**config.mk**
```make
export PLATFORM = asap7
export DESIGN_NAME = fir_systolic_loadable
export DESIGN_NICKNAME = d
export VERILOG_FILES = /design/src/rtl/fir_systolic_loadable_pkg.sv /design/src/rtl/fir_systolic_loadable_mac.sv /design/src/rtl/fir_systolic_loadable.sv
export SDC_FILE = /design/constraint.sdc
export NUM_CORES = 2
export LEC_CHECK = 0
export BUFFER_PORTS_ARGS = -buffer_cell BUFx2_ASAP7_75t_R
export CAP_MARGIN = 15
export CORE_ASPECT_RATIO = 1.2
export CORE_MARGIN = 1
export CORE_UTILIZATION = 45
export CORNER = TC
export CTS_CLUSTER_DIAMETER = 50
export DETAILED_ROUTE_END_ITERATION = 7
export GPL_ROUTABILITY_DRIVEN = 0
export PLACE_DENSITY = 0.68
export SLEW_MARGIN = 40
export SYNTH_ARGS = -nofsm -noshare
export SYNTH_HDL_FRONTEND = slang
export SYNTH_SLANG_ARGS = --single-unit
```
**constraint.sdc**
```tcl
# times in ps, capacitances in fF
create_clock -name i_clk -period 1260 [get_ports i_clk]
set_input_delay 63 -clock i_clk [delete_from_list [all_inputs] [get_ports i_clk]]
set_output_delay 63 -clock i_clk [all_outputs]
set_load 10 [all_outputs]
```
**src/rtl/fir_systolic_loadable_pkg.sv**
```systemverilog
// Shared definitions for the loadable FIR filter family: accumulator width
// derivation and the round/saturate step used on filter outputs.
package fir_systolic_loadable_pkg;

    localparam int RS_W = 64;
    localparam logic signed [RS_W-1:0] RS_ONE = 64'sd1;

    // Rounded and clamped value plus a flag telling whether the clamp engaged.
    typedef struct packed {
        logic signed [RS_W-1:0] value;
        logic                   clamped;
    } rs_t;

    // Ceiling log2, usable in constant expressions.
    function automatic int clog2(input int n);
        int r;
        r = 0;
        for (int i = 0; i < 31; i++) begin
            if ((1 << i) < n) begin
                r = i + 1;
            end
        end
        return r;
    endfunction

    // Full-precision accumulator width: no internal wrap for any tap count.
    function automatic int acc_width(input int iw, input int tw, input int ntaps);
        return iw + tw + clog2(ntaps);
    endfunction

    // Round half toward +inf, arithmetic shift right, clamp to an ow-bit
    // signed range. shift == 0 leaves the value unrounded. Accumulators up
    // to RS_W bits wide are supported.
    function automatic rs_t round_sat(input logic signed [RS_W-1:0] v,
                                      input int shift,
                                      input int ow);
        logic signed [RS_W-1:0] r;
        logic signed [RS_W-1:0] hi;
        logic signed [RS_W-1:0] lo;
        rs_t o;
        r = v;
        if (shift > 0) begin
            r = (v + (RS_ONE <<< (shift - 1))) >>> shift;
        end
        hi = (RS_ONE <<< (ow - 1)) - RS_ONE;
        lo = -(RS_ONE <<< (ow - 1));
        o.value   = r;
        o.clamped = 1'b0;
        if (r > hi) begin
            o.value   = hi;
            o.clamped = 1'b1;
        end else if (r < lo) begin
            o.value   = lo;
            o.clamped = 1'b1;
        end
        return o;
    endfunction

endpackage

```
**src/rtl/fir_systolic_loadable_mac.sv**
```systemverilog
// One tap of the transposed-form FIR: holds its coefficient (part of the
// serial coefficient shift chain) and one stage of the accumulator chain.
module fir_mac_cell
    import fir_systolic_loadable_pkg::*;
#(
    parameter int IW = 12,
    parameter int TW = 12,
    parameter int AW = 28
) (
    input  logic                 i_clk,
    input  logic                 i_reset,
    input  logic                 tap_wr,
    input  logic signed [TW-1:0] tap_in,
    output logic signed [TW-1:0] tap_out,
    input  logic                 ce,
    input  logic signed [IW-1:0] sample,
    input  logic signed [AW-1:0] acc_in,
    output logic signed [AW-1:0] acc_out
);

    localparam int PW = IW + TW;

    logic signed [TW-1:0] h;
    logic signed [PW-1:0] prod;

    // Both operands sign-extended to the full product width before multiplying.
    assign prod    = $signed({{TW{sample[IW-1]}}, sample}) * $signed({{IW{h[TW-1]}}, h});
    assign tap_out = h;

    // Coefficient shift register; deliberately outside reset so a reset of
    // the datapath keeps the loaded filter.
    always_ff @(posedge i_clk) begin
        if (tap_wr) begin
            h <= tap_in;
        end
    end

    // Accumulator stage: add this tap's product to the partial sum from above.
    always_ff @(posedge i_clk) begin
        if (i_reset) begin
            acc_out <= '0;
        end else if (ce) begin
            acc_out <= acc_in + AW'(prod);
        end
    end

endmodule

```
**src/rtl/fir_systolic_loadable.sv**
```systemverilog
// Run-time loadable N-tap transposed-form FIR with rounded, saturated output.
// NTAPS must be at least 2.
module fir_systolic_loadable
    import fir_systolic_loadable_pkg::*;
#(
    parameter int NTAPS = 8,
    parameter int IW    = 12,
    parameter int TW    = 12,
    parameter int OW    = 16,
    parameter int SHIFT = 8
) (
    input  logic                 i_clk,
    input  logic                 i_reset,
    input  logic                 i_tap_wr,
    input  logic signed [TW-1:0] i_tap,
    input  logic                 i_ce,
    input  logic signed [IW-1:0] i_sample,
    output logic                 o_ce,
    output logic signed [OW-1:0] o_result,
    output logic                 o_overflow
);

    localparam int AW = acc_width(IW, TW, NTAPS);

    logic signed [TW-1:0] tap_chain [NTAPS];
    logic signed [AW-1:0] acc_chain [NTAPS];
    logic                 ce_d;
    rs_t                  rs;
    logic                 unused_rs_hi;
    logic                 unused_tap0;

    // Cell k takes its coefficient from cell k+1 and its partial sum from
    // cell k+1; the last cell is fed by the tap port and a zero sum.
    for (genvar k = 0; k < NTAPS; k++) begin : g_cell
        if (k == NTAPS - 1) begin : g_last
            fir_mac_cell #(.IW(IW), .TW(TW), .AW(AW)) u_cell (
                .i_clk   (i_clk),
                .i_reset (i_reset),
                .tap_wr  (i_tap_wr),
                .tap_in  (i_tap),
                .tap_out (tap_chain[k]),
                .ce      (i_ce),
                .sample  (i_sample),
                .acc_in  ('0),
                .acc_out (acc_chain[k])
            );
        end else begin : g_mid
            fir_mac_cell #(.IW(IW), .TW(TW), .AW(AW)) u_cell (
                .i_clk   (i_clk),
                .i_reset (i_reset),
                .tap_wr  (i_tap_wr),
                .tap_in  (tap_chain[k+1]),
                .tap_out (tap_chain[k]),
                .ce      (i_ce),
                .sample  (i_sample),
                .acc_in  (acc_chain[k+1]),
                .acc_out (acc_chain[k])
            );
        end
    end

    // Round and clamp the completed sum held in the head of the chain.
    always_comb begin
        rs = round_sat(RS_W'(acc_chain[0]), SHIFT, OW);
    end

    assign unused_rs_hi = ^rs.value[RS_W-1:OW];
    assign unused_tap0  = ^tap_chain[0];

    // Marks the cycle in which acc_chain[0] holds a freshly completed sum.
    always_ff @(posedge i_clk) begin
        if (i_reset) begin
            ce_d <= 1'b0;
        end else begin
            ce_d <= i_ce;
        end
    end

    // Output register: strobe for one clock, hold result/flag between strobes.
    always_ff @(posedge i_clk) begin
        if (i_reset) begin
            o_ce       <= 1'b0;
            o_result   <= '0;
            o_overflow <= 1'b0;
        end else begin
            o_ce <= ce_d;
            if (ce_d) begin
                o_result   <= rs.value[OW-1:0];
                o_overflow <= rs.clamped;
            end
        end
    end

endmodule
```
==> impl_results.md <==
* DPL Wire Length at 15,460 um
* Number of violations of the max-capacitance limit at 0
* Hold violation count in the final report at 0
* Floorplan Core Area at a little over 0.002 mm2
* Number of top-level design ports at 46
* Most common cell after layout, fill and taps aside: INVx1_ASAP7_75t_R
* Commonest cells after routing, fill and taps aside: INVx1_ASAP7_75t_R (1,489), FAx1_ASAP7_75t_R (1,147), AND2x2_ASAP7_75t_R (1,022)
* Number of warnings printed during yosys synthesis at 1
* Setup repair after global routing missed its margin: false
* Worst-path clk slew at around 17 ps
* Register-to-register setup slack at 200 ps
* Share of synthesized flip-flops with an asynchronous set or reset at 0
* Total track usage at 0.1061
* Total iterations of the first detailed-routing run at 4
* Endpoint class of the critical path: flip-flop
* Via count normalized by instance count at roughly 7.5
* Total number of vias at 61,570
* Critical setup path kind: flip-flop to flip-flop
* Horizontal die dimension at between 40 and 50 um
* Htree depth at 1
* Worst min-delay path class: input port to flip-flop
* Dominant cells by area after synthesis: FAx1_ASAP7_75t_R (25%), DFFHQNx1_ASAP7_75t_R (10%), XNOR2x2_ASAP7_75t_R (10%)
* CTS Sinks at ~320
* Global-route wire length before repair at roughly 31,000 um
* Post-route setup TNS at 0 ps
* Post-cts repair resize count at 0
* Sequential fraction of the synthesis area at 0.1006
* Num CTS Buffers at 25
* Destination of the worst hold path: g_cell[7].g_last.u_cell.tap_out[3]
* Area of the die at 0.002235 mm2
* Grt total ovfl at 0
* Total number of nets in the final design at 8,857
* Number of global-route vias before repair at 60,080
* Synth Register Bits at 318
* N_diodes at 0
* Cell type with the largest total area after synthesis: FAx1_ASAP7_75t_R
* Number of I/O port buffers at 45
* Placement row count at 183
* Height of the die at 51.59 um
* Result of the run: completed
* Number of setup violations in the final report at 0
* Top fanout value on the critical path at 18
* Relative slew margins at 0.4187
* Wire per inst at ~2.4 um
* Ratio of final minimum period to clock period at 0.8412
* CTS root buf: BUFx16f_ASAP7_75t_R
* Worst Skew at 12.46 ps
* Layout cell share with drive strength beyond 1 at 0.3826
* Post-Synthesis Net Count at 9,114
* Clock latency reported for the late side of the worst-skew pair at 91 ps
* Max Buffers Root-to-Sink at 3
* Per-instance average area after synthesis at between 0.1 and 0.15 um2
* Effective utilization at floorplan at 0.4524
* Maximum clock frequency at 943.5 MHz
* Detailed Route Iter0 Violations at roughly 1,500
* Antenna-violating nets left at 0
* CP Launch Type: flip-flop
* Pin count of the biggest net entering global routing at 110
* Most used flip-flop cell after synthesis: DFFHQNx1_ASAP7_75t_R
* Worst R2R Path Depth at 20
* Residual DRC at 0
* Minimum period implied by the final worst setup slack at 1060 ps
* Pins Over Slew Limit at 0
* Count of mapped cells out of synthesis at 7,939
* Worst endpoint required time at 1332 ps
* DRT Wirelength at around 20,000 um
* Buffer count from post-CTS setup fixing at 0
* Area share of the leading cell type in the synthesized netlist at 0.2539
* Netlist area before placement at 922.2 um2
* Critical path data arrival time at 1132 ps
* Startpoint of the worst hold path: i_tap[3]
* Signed area change from the synthesized netlist to the final layout at 1.801%
* Depth of the worst hold-timing path at 3
* Crit Reg-Reg Endpoint: g_cell[5].g_mid.u_cell.acc_out[20]
* Worst Tran Pin Value at roughly 190 ps
* Distinct cell type count of the synthesized netlist at 49
* Clock tree from TritonCTS: done
* Critical R2R Launch: g_cell[5].g_mid.u_cell.tap_out[1]
layout make-up:
| class | count | area (um2) |
|---|---|---|
| Tap cell | 458 | 13.36 |
| Sequential cell | 318 | 92.73 |
| Clock buffer | 36 | 13.88 |
| Inverter | 1502 | 66.03 |
| Clock inverter | 9 | 1.152 |
| Fill cell | 10030 | 1100 |
| Multi-Input combinational cell | 5667 | 730.0 |
| Timing Repair Buffer | 168 | 21.59 |
state kept, by name (all words and copies together) (netlist names):
register	cells
g_cell.g_mid.u_cell.acc_out	179
g_cell.g_mid.u_cell.tap_out	84
g_cell.g_last.u_cell.acc_out	24
o_result	16
g_cell.g_last.u_cell.tap_out	12
ce_d	1
o_ce	1
o_overflow	1
stage by stage:
stage / std cells / area (um2) / util / setup slack, ps / hold WS [ps]
finish: 8158 / 938.8 / 0.4605 / 200.1 / 13.43
global route: 8158 / 938.8 / 0.4605 / 160.5 / 11.34
CTS: 8129 / 931.2 / 0.4568 / 206.4 / 5.845
detailed placement: 8063 / 914.7 / 0.4487 / 204.5 / 68.95
global placement: 8041 / 911.0 / 0.4469 / 173.5 / 69.00
floorplan: 7939 / 922.2 / - / 199.6 / 66.78
per-layer routing:
metal	vias to the layer above	wire length, um	share of wire	track usage
M2	36410	6472	0.33	0.2355
M3	3601	11010	0.56	0.2467
M7	-	3	0.00015	0
M1	21350	-	-	-
M4	202	1906	0.097	0.01513
M6	2	0	0	0
M5	2	298	0.015	0.01156
synthesized netlist by cell type (all sizes together) (7+ instances only):
cell type / n
NOR2: 321
AND4: 45
AO211: 12
MAJ: 143
DFFHQN: 318
AND2: 1022
OA22: 9
AO221: 48
OA31: 7
AND3: 130
AOI211: 16
OA21: 196
OR2: 179
NAND2: 517
OAI21: 114
NAND3: 15
OAI22: 7
AO22: 8
OA211: 278
OR4: 29
AOI21: 56
XNOR2: 581
FA: 1147
XOR2: 283
OR3: 158
BUF: 452
AO32: 25
AO21: 258
NOR3: 12
AND5: 14
OR5: 18
INV: 1502
worst max-delay path by stage:
stage | slack, ps | from | cells past startpoint | endpoint
finish | 200 | g_cell[5].g_mid.u_cell.tap_out[1] | 20 | g_cell[5].g_mid.u_cell.acc_out[20]
global route | 160 | g_cell[3].g_mid.u_cell.tap_out[0] | 21 | g_cell[3].g_mid.u_cell.acc_out[24]
CTS | 206 | g_cell[5].g_mid.u_cell.tap_out[1] | 20 | g_cell[5].g_mid.u_cell.acc_out[20]
detailed placement | 204 | i_sample[5] | 26 | g_cell[7].g_last.u_cell.acc_out[22]
global placement | 174 | i_sample[7] | 24 | g_cell[7].g_last.u_cell.acc_out[22]
floorplan | 200 | i_sample[11] | 28 | g_cell[0].g_mid.u_cell.acc_out[26]
logic make-up (layout without fill, tap and decap cells):
kind of cell	count (synthesis)	after routing	synth area share
AND/OR/NAND/NOR	2460	2460	0.2381
buffers and inverters	1954	1715	0.1078
adder cells (fa/ha/maj)	1290	1290	0.2742
AO/OA/AOI/OAI	1053	1053	0.1289
XOR/XNOR	864	864	0.1504
flip-flops	318	318	0.1006
timing repair:
| action | 4_1_cts | 5_1_grt |
|---|---|---|
| hold buffers | 21 | 0 |
| hold endpoints to repair | 12 | 0 |
| setup endpoints to repair | 0 | 0 |
critical path: stages, from the launching register on:
cell	delay, ps
DFFHQNx1_ASAP7_75t_R	97
INVx1_ASAP7_75t_R	83
AND2x2_ASAP7_75t_R	48
FAx1_ASAP7_75t_R	65
FAx1_ASAP7_75t_R	81
FAx1_ASAP7_75t_R	125
OA211x2_ASAP7_75t_R	84
OA211x2_ASAP7_75t_R	40
OR4x1_ASAP7_75t_R	33
OR4x1_ASAP7_75t_R	59
XNOR2x2_ASAP7_75t_R	38
FAx1_ASAP7_75t_R	41
NOR2x1_ASAP7_75t_R	25
AO32x1_ASAP7_75t_R	38
AOI21x1_ASAP7_75t_R	18
AO31x2_ASAP7_75t_R	27
AO221x1_ASAP7_75t_R	33
AO21x1_ASAP7_75t_R	20
AND3x2_ASAP7_75t_R	40
XOR2x2_ASAP7_75t_R	31
OAI21x1_ASAP7_75t_R	11
Power is not shown: default switching activity piles up to over one toggle a cycle in this logic, so the estimate is an artifact.
